File: src/rtl/keypad_pkg.sv
// Shared keypad-lab package: segment codes (active-low gfedcba),
// error-pattern glyphs, digit-enable constants and the blink phase type.
package keypad_pkg;

   localparam logic [6:0] SEG_0 = 7'h40;
   localparam logic [6:0] SEG_1 = 7'h79;
   localparam logic [6:0] SEG_2 = 7'h24;
   localparam logic [6:0] SEG_3 = 7'h30;
   localparam logic [6:0] SEG_4 = 7'h19;
   localparam logic [6:0] SEG_5 = 7'h12;
   localparam logic [6:0] SEG_6 = 7'h02;
   localparam logic [6:0] SEG_7 = 7'h78;
   localparam logic [6:0] SEG_8 = 7'h00;
   localparam logic [6:0] SEG_9 = 7'h10;
   localparam logic [6:0] SEG_A = 7'h08;
   localparam logic [6:0] SEG_B = 7'h03;
   localparam logic [6:0] SEG_C = 7'h46;
   localparam logic [6:0] SEG_D = 7'h21;
   localparam logic [6:0] SEG_EH = 7'h06;
   localparam logic [6:0] SEG_F = 7'h0E;

   localparam logic [6:0] SEG_BLANK = 7'h7F;
   localparam logic [6:0] SEG_E     = 7'h06;
   localparam logic [6:0] SEG_R     = 7'h2F;

   localparam logic [3:0] AN_OFF = 4'b1111;

   typedef enum logic {
      PHASE_OFF = 1'b0,
      PHASE_ON  = 1'b1
   } blink_phase_e;

   // Active-low one-hot digit enable for a digit index.
   function automatic logic [3:0] digit_enable(input logic [1:0] idx);
      return ~(4'b0001 << idx);
   endfunction

endpackage

File: src/rtl/keypad_seg7_display_hex_to_seg7.sv
// Purely combinational nibble to active-low 7-segment (gfedcba) decoder.
module hex_to_seg7
   import keypad_pkg::*;
(
   input  logic [3:0] nibble,
   output logic [6:0] seg
);

   // Fixed hex glyph table.
   always_comb begin
      seg = SEG_BLANK;
      case (nibble)
         4'h0: seg = SEG_0;
         4'h1: seg = SEG_1;
         4'h2: seg = SEG_2;
         4'h3: seg = SEG_3;
         4'h4: seg = SEG_4;
         4'h5: seg = SEG_5;
         4'h6: seg = SEG_6;
         4'h7: seg = SEG_7;
         4'h8: seg = SEG_8;
         4'h9: seg = SEG_9;
         4'hA: seg = SEG_A;
         4'hB: seg = SEG_B;
         4'hC: seg = SEG_C;
         4'hD: seg = SEG_D;
         4'hE: seg = SEG_EH;
         4'hF: seg = SEG_F;
         default: seg = SEG_BLANK;
      endcase
   end

endmodule

File: src/rtl/keypad_seg7_display.sv
// 4-digit common-anode multiplexed 7-segment driver for the keypad scanner.
// Shows the key buffer as hex (blanking invalid digits) or an "Err" pattern
// while is_wrong is high. Define SEG7_ERR_BLINK_EN to make "Err" blink;
// otherwise it is shown steadily.
module keypad_seg7_display
   import keypad_pkg::*;
#(
   parameter int REFRESH_DIV  = 16,
   parameter int BLINK_FRAMES = 8
)
(
   input  logic        clk,
   input  logic        reset,
   input  logic [15:0] buffer,
   input  logic [3:0]  valid,
   input  logic        is_wrong,
   output logic [3:0]  an,
   output logic [6:0]  seg,
   output logic        dp
);

   localparam logic [15:0] REFRESH_LAST = 16'(REFRESH_DIV - 1);

   if (REFRESH_DIV < 2 || REFRESH_DIV > 65535) begin : g_bad_refresh
      $error("REFRESH_DIV out of range 2..65535");
   end
   if (BLINK_FRAMES < 1 || BLINK_FRAMES > 255) begin : g_bad_blink
      $error("BLINK_FRAMES out of range 1..255");
   end

   logic [15:0] refresh_cnt;
   logic [1:0]  digit_idx;
   logic        digit_wrap;
   logic        frame_end;
   logic [15:0] shadow_buf;
   logic [3:0]  shadow_valid;
   logic [3:0]  cur_nibble;
   logic [6:0]  hex_seg;
   logic        pattern_visible;
   logic [3:0]  an_next;
   logic [6:0]  seg_next;

   assign digit_wrap = (refresh_cnt == REFRESH_LAST);
   assign frame_end  = digit_wrap && (digit_idx == 2'd3);

   // Refresh divider and digit scan index.
   always_ff @(posedge clk or posedge reset) begin
      if (reset) begin
         refresh_cnt <= '0;
         digit_idx   <= '0;
      end else if (digit_wrap) begin
         refresh_cnt <= '0;
         digit_idx   <= digit_idx + 2'd1;
      end else begin
         refresh_cnt <= refresh_cnt + 16'd1;
      end
   end

   // Frame-aligned snapshot of the key buffer so a frame never tears.
   always_ff @(posedge clk or posedge reset) begin
      if (reset) begin
         shadow_buf   <= '0;
         shadow_valid <= '0;
      end else if (frame_end) begin
         shadow_buf   <= buffer;
         shadow_valid <= valid;
      end
   end

`ifdef SEG7_ERR_BLINK_EN
   localparam logic [7:0] BLINK_LAST = 8'(BLINK_FRAMES - 1);

   logic         wrong_d;
   logic         wrong_rise;
   logic [7:0]   blink_cnt;
   blink_phase_e phase;

   assign wrong_rise = is_wrong && !wrong_d;
   // A fresh error is forced visible in the same cycle it is detected.
   assign pattern_visible = wrong_rise || (phase == PHASE_ON);

   // Error-edge detect and frame-counted blink phase.
   always_ff @(posedge clk or posedge reset) begin
      if (reset) begin
         wrong_d   <= 1'b0;
         blink_cnt <= '0;
         phase     <= PHASE_ON;
      end else begin
         wrong_d <= is_wrong;
         if (wrong_rise) begin
            blink_cnt <= '0;
            phase     <= PHASE_ON;
         end else if (is_wrong && frame_end) begin
            if (blink_cnt == BLINK_LAST) begin
               blink_cnt <= '0;
               phase     <= (phase == PHASE_ON) ? PHASE_OFF : PHASE_ON;
            end else begin
               blink_cnt <= blink_cnt + 8'd1;
            end
         end
      end
   end
`else
   assign pattern_visible = 1'b1;
`endif

   assign cur_nibble = shadow_buf[{digit_idx, 2'b00} +: 4];

   hex_to_seg7 u_hex (
      .nibble (cur_nibble),
      .seg    (hex_seg)
   );

   // Select what the current digit should show next cycle.
   always_comb begin
      an_next  = AN_OFF;
      seg_next = SEG_BLANK;
      if (is_wrong) begin
         if (pattern_visible) begin
            an_next = digit_enable(digit_idx);
            case (digit_idx)
               2'd3:    seg_next = SEG_E;
               2'd2:    seg_next = SEG_R;
               2'd1:    seg_next = SEG_R;
               default: seg_next = SEG_BLANK;
            endcase
         end
      end else begin
         an_next  = digit_enable(digit_idx);
         seg_next = shadow_valid[digit_idx] ? hex_seg : SEG_BLANK;
      end
   end

   // Registered pin drivers.
   always_ff @(posedge clk or posedge reset) begin
      if (reset) begin
         an  <= AN_OFF;
         seg <= SEG_BLANK;
         dp  <= 1'b1;
      end else begin
         an  <= an_next;
         seg <= seg_next;
         dp  <= 1'b1;
      end
   end

endmodule

File: config.mk
export PLATFORM = asap7
export DESIGN_NAME = keypad_seg7_display
export DESIGN_NICKNAME = d
export VERILOG_FILES = /design/src/rtl/keypad_pkg.sv /design/src/rtl/keypad_seg7_display_hex_to_seg7.sv /design/src/rtl/keypad_seg7_display.sv
export SDC_FILE = /design/constraint.sdc
export NUM_CORES = 1
export LEC_CHECK = 0
export ABC_AREA = 1
export BUFFER_PORTS_ARGS = -buffer_cell BUFx2_ASAP7_75t_R
export CELL_PAD_IN_SITES_DETAIL_PLACEMENT = 0
export CELL_PAD_IN_SITES_GLOBAL_PLACEMENT = 2
export CORE_UTILIZATION = 41
export CORNER = TC
export CTS_CLUSTER_SIZE = 25
export DETAILED_ROUTE_END_ITERATION = 10
export GPL_TIMING_DRIVEN = 0
export PLACE_DENSITY = 0.84
export SLEW_MARGIN = 25
export SYNTH_ARGS = -nofsm -noshare
export SYNTH_HDL_FRONTEND = slang
export SYNTH_SLANG_ARGS = --single-unit
File: constraint.sdc
# times in ps, capacitances in fF
create_clock -name clk -period 340 [get_ports clk]
set_clock_uncertainty 20 [all_clocks]
set_input_delay 34 -clock clk [delete_from_list [all_inputs] [get_ports clk]]
set_output_delay 34 -clock clk [all_outputs]
set_load 3 [all_outputs]
==> results.md, run 1 <==
* Pwr dens at 5190 mW/mm^2
* Die area at 146 sq um
* CP required at 363 ps
* Drc violations at 0
* Fillers at 539
* Syn_area_per_cell at 0.150 sq um
* Longest Clk Path Bufs at 2
* Vias in the first global route at 2578
* Die Wd at 12.1 um
* H-tree Lvls at 2
* Gpl congestion at 0.548
* Footprint of the multi-input gates at 19.9 sq um
* Root buffer cell: BUFx2
* Design area at 52.9 sq um
* Slew HR at 72.2%
* Layout cell share with drive strength beyond 1 at 40.0%
* Iteration count of the initial detailed-routing pass at 2
* Final period util at 86.2%
* Total power at 0.275 mW
* Seq/Total Area, Yosys at 44.6%
* Post-Syn Instances at 277
* Vias at 2606
* CTS Sinks at 49
* Area after DPL at 48.9 sq um
* Setup TNS Final at 0 ps
* Dpl ws at 45.1 ps
* Worst min-delay path category: input port to asynchronous set/reset pin
* Largest net degree at the start of global routing at 19
* Maximum vdd drop at 2.15 mV
* Synth area leader: DFFASRHQNx1
* First-pass GRT wire length at 1.14 mm
* Hold slack at 1.23 ps
* Setup Crit Path Kind: flip-flop to flip-flop
* Congestion Overflow GR at 0
* Max Clock Freq at 3410 MHz
* Setup crit start kind: flip-flop
* Register area at 18.6 sq um
* Area Growth Syn to Fin at 27.1%
* Area contributors post-synth: DFFASRHQNx1, NOR2x1, NOR3x1, OA21x2, AOI21x1
* Post-CTS Setup Bufs at 0
* Routed wire length per instance at 1.38 um
* Worst slew pin tran at 89.1 ps
* Io pins at 35
* TritonCTS buffer count at 5
* Synth top area share at 44.6%
* Buffers on Ports at 33
* Final setup vio count at 0
* Status: finished, final reports clean
* Nets at 435
* Endpoint class of the critical path: flip-flop
* Wire length on M3 at 346 um
* Number of hold violations in the final report at 0
* Most common cell after layout, fill and taps aside: BUFx2
* Pins Over Slew Limit at 0
* M4 WL at 33 um
* Clk Latency, worst-skew pair at 58 ps
* Initial Utilization at 41.5%
* Non-Filler Instances at 487
* Maxcap violations at 0
* Num rows at 37
* Tot GR Track Use at 5.88%
* Post-synthesis cell area at 41.7 sq um
* Flops & latches, synth at 49
* Worst EP arrival at 316 ps
* Final critical-path setup slack at 47.0 ps
* Worst-path maximum fanout at 8
* Dpl cells at 435
* Period minus WS final at 293 ps
* Core Util, Final at 52.7%
* Initial DRC Count at 26
* Synth unique cells at 29
* DRT antenna net count at 0
* M2 wire length at 274 um
* Synth Warn # at 1
* Drt total wl at 672 um
* Via density at 5.35
* RSZ-0062 raised after global routing: false
* Leak pwr at 37.9 nW
* R2r setup slk at 47 ps
* Die Y at 12.1 um
* Most frequent cells in the layout: BUFx2, TIEHIx1, DFFASRHQNx1
* Reg clk slew, reported paths at 45 ps
* Core box area at 100 sq um
* Post_cts resized at 0
* N_diodes at 0
* DP Wirelength at 522 um
* CTS tree: done
[state kept, by name, indices dropped and copies added, names as in the netlist]
register	flops
an	4
seg	7
shadow_buf	16
shadow_valid	4
digit_idx	2
refresh_cnt	16
[worst max-delay path, cell delays in order, from the launching register on]
cell         delay [ps]
DFFASRHQNx1          68
BUFx6f               27
INVx2                21
NOR2x1               16
OAI21x1              19
NAND2x2              26
INVx4                17
NOR2x2               13
INVx1                13
AOI21x1              15
NAND2x1              19
[kinds of logic after synthesis]
logic type | Yosys count | share of synthesized area, %
compound gates | 56 | 14.8
simple gates | 108 | 28.4
xor+xnor | 12 | 4.62
buf+inv | 51 | 7.49
flops | 49 | 44.6
other cells | 1 | 0.105
[Yosys cell counts]
cell / n
INVx1: 31
AND2x2: 9
BUFx6f: 2
TIEHIx1: 1
OA21x2: 24
AND3x1: 3
INVx3: 2
NOR3x1: 20
BUFx2: 7
BUFx3: 2
OAI21x1: 8
NOR2x2: 7
INVx2: 5
AOI21x1: 17
INVx4: 1
NAND3x1: 3
OR4x1: 2
AO21x1: 4
NAND2x1: 14
DFFASRHQNx1: 49
XOR2x2: 12
AND2x4: 1
BUFx12f: 1
NOR2x1: 41
OR2x2: 1
OR3x1: 1
NAND2x2: 3
OAI22x1: 3
AND4x1: 3
[where the power goes]
part | leakage [nW] | switching (mW) | internal (mW)
sequential | 8.39 | 0.00307 | 0.126
combinational | 28.5 | 0.0277 | 0.0231
clock | 1.01 | 0.0555 | 0.0392
total | 37.9 | 0.0863 | 0.188
[path summary, 6_finish.rpt]
path,start,endpoint,depth (start not counted)
min reg2reg,refresh_cnt[0],refresh_cnt[0],0
max reg2reg,digit_idx[0],seg[2],10
max in group asynchronous,reset,shadow_buf[9],6
min in group clk,buffer[11],shadow_buf[11],5
max,digit_idx[0],seg[2],10
min,reset,shadow_buf[5],4
[final cells by class]
type,count,area share (%)
Tie cell,50,4.13
Tap cell,74,4.08
Timing Repair Buffer,79,11.5
Multi-Input combinational cell,176,37.6
Inverter,39,3.58
Clock inverter,1,0.193
Clock buffer,7,1.40
Sequential cell,49,35.1
Buffer,12,2.34
[timing repair]
item | in CTS | in global routing
setup endpoints to repair | 0 | 0
hold buffers | 44 | 0
hold endpoints to repair | 39 | 0
[routing by layer]
layer  vias to the layer above  GRT usage (%)  part of all wire [%]
M7                           -              0                     0
M6                           0              0                     0
M5                           0           1.54                   2.5
M4                          23           1.59                   4.9
M3                          70           12.3                    51
M2                        1419           13.2                    41
M1                        1094              -                     -
No activity file was read; power rests on OpenSTA's default activity.
==> inputs of run 2 (changes only) <==
--- a/config.mk
+++ b/config.mk
@@ -9,12 +9,12 @@
 export BUFFER_PORTS_ARGS = -buffer_cell BUFx2_ASAP7_75t_R
 export CELL_PAD_IN_SITES_DETAIL_PLACEMENT = 0
 export CELL_PAD_IN_SITES_GLOBAL_PLACEMENT = 2
-export CORE_UTILIZATION = 41
+export CORE_UTILIZATION = 23
 export CORNER = TC
 export CTS_CLUSTER_SIZE = 25
 export DETAILED_ROUTE_END_ITERATION = 10
 export GPL_TIMING_DRIVEN = 0
-export PLACE_DENSITY = 0.84
+export PLACE_DENSITY = 0.54
 export SLEW_MARGIN = 25
 export SYNTH_ARGS = -nofsm -noshare
 export SYNTH_HDL_FRONTEND = slang
==> run 2 against run 1 <==
Sequential power hardly changed. Die area is 64% higher. Largest power group unchanged. Sequential cell count stayed put. Hold slack better by 0.16 ps. Combinational power hardly changed. Design area is 1.2% higher. Sequential share of layout area is 0.42 points lower. Register-to-register slack better by 4 ps. Fmax is 1.5% higher. Critical path depth is 4 lower. Via count is 1.9% higher. Cell count is 4.9% higher.
==> results.md, run 2 (synthesized netlist as in run 1, its figures left out) <==
* Area after DPL at 49.6 sq um (+1.5%)
* Dpl cells at 459 (+5.5%)
* Num rows at 49 (+32%)
* Setup Crit Path Kind: flip-flop to flip-flop
* Core box area at 177 sq um (+77%)
* Routed wire length per instance at 1.51 um (+9.6%)
* CP required at 363 ps (about the same)
* Initial DRC Count at 54 (+110%)
* Top flop regs: refresh_cnt x16, shadow_buf x16, seg x7
* R2r worst-path depth at 6 (-4)
* Setup crit start kind: flip-flop
* Area Growth Syn to Fin at 28.6%
* Buffers on Ports at 33 (unchanged)
* Final period util at 84.9% (-1.3 points)
* CTS Sinks at 49 (unchanged)
* Fillers at 919 (+71%)
* Longest Clk Path Bufs at 2 (unchanged)
* Via density at 5.20 (-2.9%)
* Die Wd at 15.5 um (+28%)
* Root buffer cell: BUFx4
* Max Clock Freq at 3460 MHz (+1.5%)
* CTS tree: done
* Design area at 53.6 sq um (+1.2%)
* Worst slew pin tran at 75.3 ps (-13.8 ps)
* Layout cell share with drive strength beyond 1 at 40.0% (unchanged)
* Non-Filler Instances at 511 (+4.9%)
* Number of hold violations in the final report at 0 (unchanged)
* Reg clk slew, reported paths at 29 ps (-16 ps)
* Hold slack at 1.40 ps (+0.163 ps)
* Endpoint class of the critical path: flip-flop
* Nets at 435 (unchanged)
* Maxcap violations at 0 (unchanged)
* Die Y at 15.5 um (+28%)
* Pins Over Slew Limit at 0 (unchanged)
* Largest net degree at the start of global routing at 21 (+2)
* Final setup vio count at 0 (unchanged)
* Period minus WS final at 289 ps (-4.34 ps)
* DRT antenna net count at 0 (unchanged)
* Vias at 2656 (+1.9%)
* Drc violations at 0 (unchanged)
* Congestion Overflow GR at 0 (unchanged)
* Die area at 239 sq um (+64%)
* RSZ-0062 raised after global routing: false
* Pwr dens at 5100 mW/mm^2 (-1.8%)
* H-tree Lvls at 2 (unchanged)
* First-pass GRT wire length at 1.29 mm (+13%)
* Initial Utilization at 23.5% (-18 points)
* Maximum vdd drop at 1.45 mV (-32%)
* Clk Latency, worst-skew pair at 60 ps (+2 ps)
* Most common cell after layout, fill and taps aside: BUFx2
* Post-CTS Setup Bufs at 0 (unchanged)
* Vias in the first global route at 2695 (+4.5%)
* N_diodes at 0 (unchanged)
* Gpl congestion at 0.509 (-7.0%)
* Iteration count of the initial detailed-routing pass at 2 (unchanged)
* Worst-path maximum fanout at 10 (+2)
* Worst EP arrival at 312 ps (-4 ps)
* Drt total wl at 773 um (+15%)
* Status: finished, final reports clean
* Io pins at 35 (unchanged)
* Worst min-delay path category: input port to asynchronous set/reset pin
* TritonCTS buffer count at 5 (unchanged)
* DP Wirelength at 595 um (+14%)
* Tot GR Track Use at 4.24% (-1.6 points)
* Leak pwr at 37.8 nW (-0.25%)
* Most frequent cells in the layout: BUFx2, TIEHIx1, DFFASRHQNx1
* Slew HR at 76.5% (+4.3 points)
[run 2: changes by cell type in the layout (fill, tap and decap cells not counted)]
| cell | delta |
|---|---|
| BUFx4 | +5 |
| BUFx12f | +1 |
| BUFx10 | -1 |
| BUFx2 | -4 |
| BUFx8 | -1 |
| INVx4 | +2 |
| BUFx12 | -1 |
| INVx5 | -1 |
[run 2: cell type report]
type,count,area [sq um],share of cell area [%]
Tie cell,50,2.19,4.08
Inverter,39,1.90,3.54
Clock buffer,6,0.583,1.09
Tap cell,98,2.86,5.33
Sequential cell,49,18.6,34.7
Buffer,12,1.24,2.31
Clock inverter,2,0.175,0.327
Multi-Input combinational cell,176,19.9,37.2
Timing Repair Buffer,79,6.14,11.5
[run 2: repair_timing]
| action | in CTS | in global routing |
|---|---|---|
| setup endpoints to repair | 0 | 0 |
| gates resized for setup | 0 | 0 |
| hold buffers | 44 | 0 |
| endpoints found under the hold margin | 54 | 0 |
[run 2: worst paths after layout]
kind                                 from               to  slack, ps
setup / recovery           refresh_cnt[9]  shadow_valid[1]         51
hold / removal                      reset           seg[3]          1
setup reg to reg           refresh_cnt[9]  shadow_valid[1]         51
hold reg to reg            refresh_cnt[0]   refresh_cnt[0]         34
max in group asynchronous           reset            an[1]        206
min in group clk                 is_wrong           seg[5]          2
[run 2: worst max-delay path, cell delays in order (launching register included)]
cell	delay, ps
DFFASRHQNx1	75
AND2x2	29
AND4x1	33
NAND3x1	25
BUFx2	46
OA21x2	32
NOR2x1	9
[run 2: stage by stage]
stage | power, mW | setup slack [ps] | TNS, ps | util [%]
after global placement | 0.175 | -9.25 | -71.5 | 27.7
final | 0.273 | 51.3 | 0 | 30.2
after floorplan | 0.164 | 65.6 | 0 | -
after detailed placement | 0.177 | 48.4 | 0 | 28.0
after CTS | 0.278 | 46.3 | 0 | 30.2
after global routing | 0.285 | 37.7 | 0 | 30.2
[run 2: power by group]
part	switching, mW	internal (mW)	total, mW
sequential	0.00324	0.127	0.130
combinational	0.0280	0.0231	0.0512
clock	0.0593	0.0326	0.0919
total	0.0906	0.182	0.273
[run 2: per-layer routing]
metal | up-vias | track usage (%) | wire [um]
M1 | 1094 | - | -
M2 | 1480 | 9.46 | 341
M3 | 59 | 8.36 | 374
M4 | 23 | 1.50 | 31
M5 | 0 | 1.37 | 25
M6 | 0 | 0 | 0
M7 | - | 0 | 0
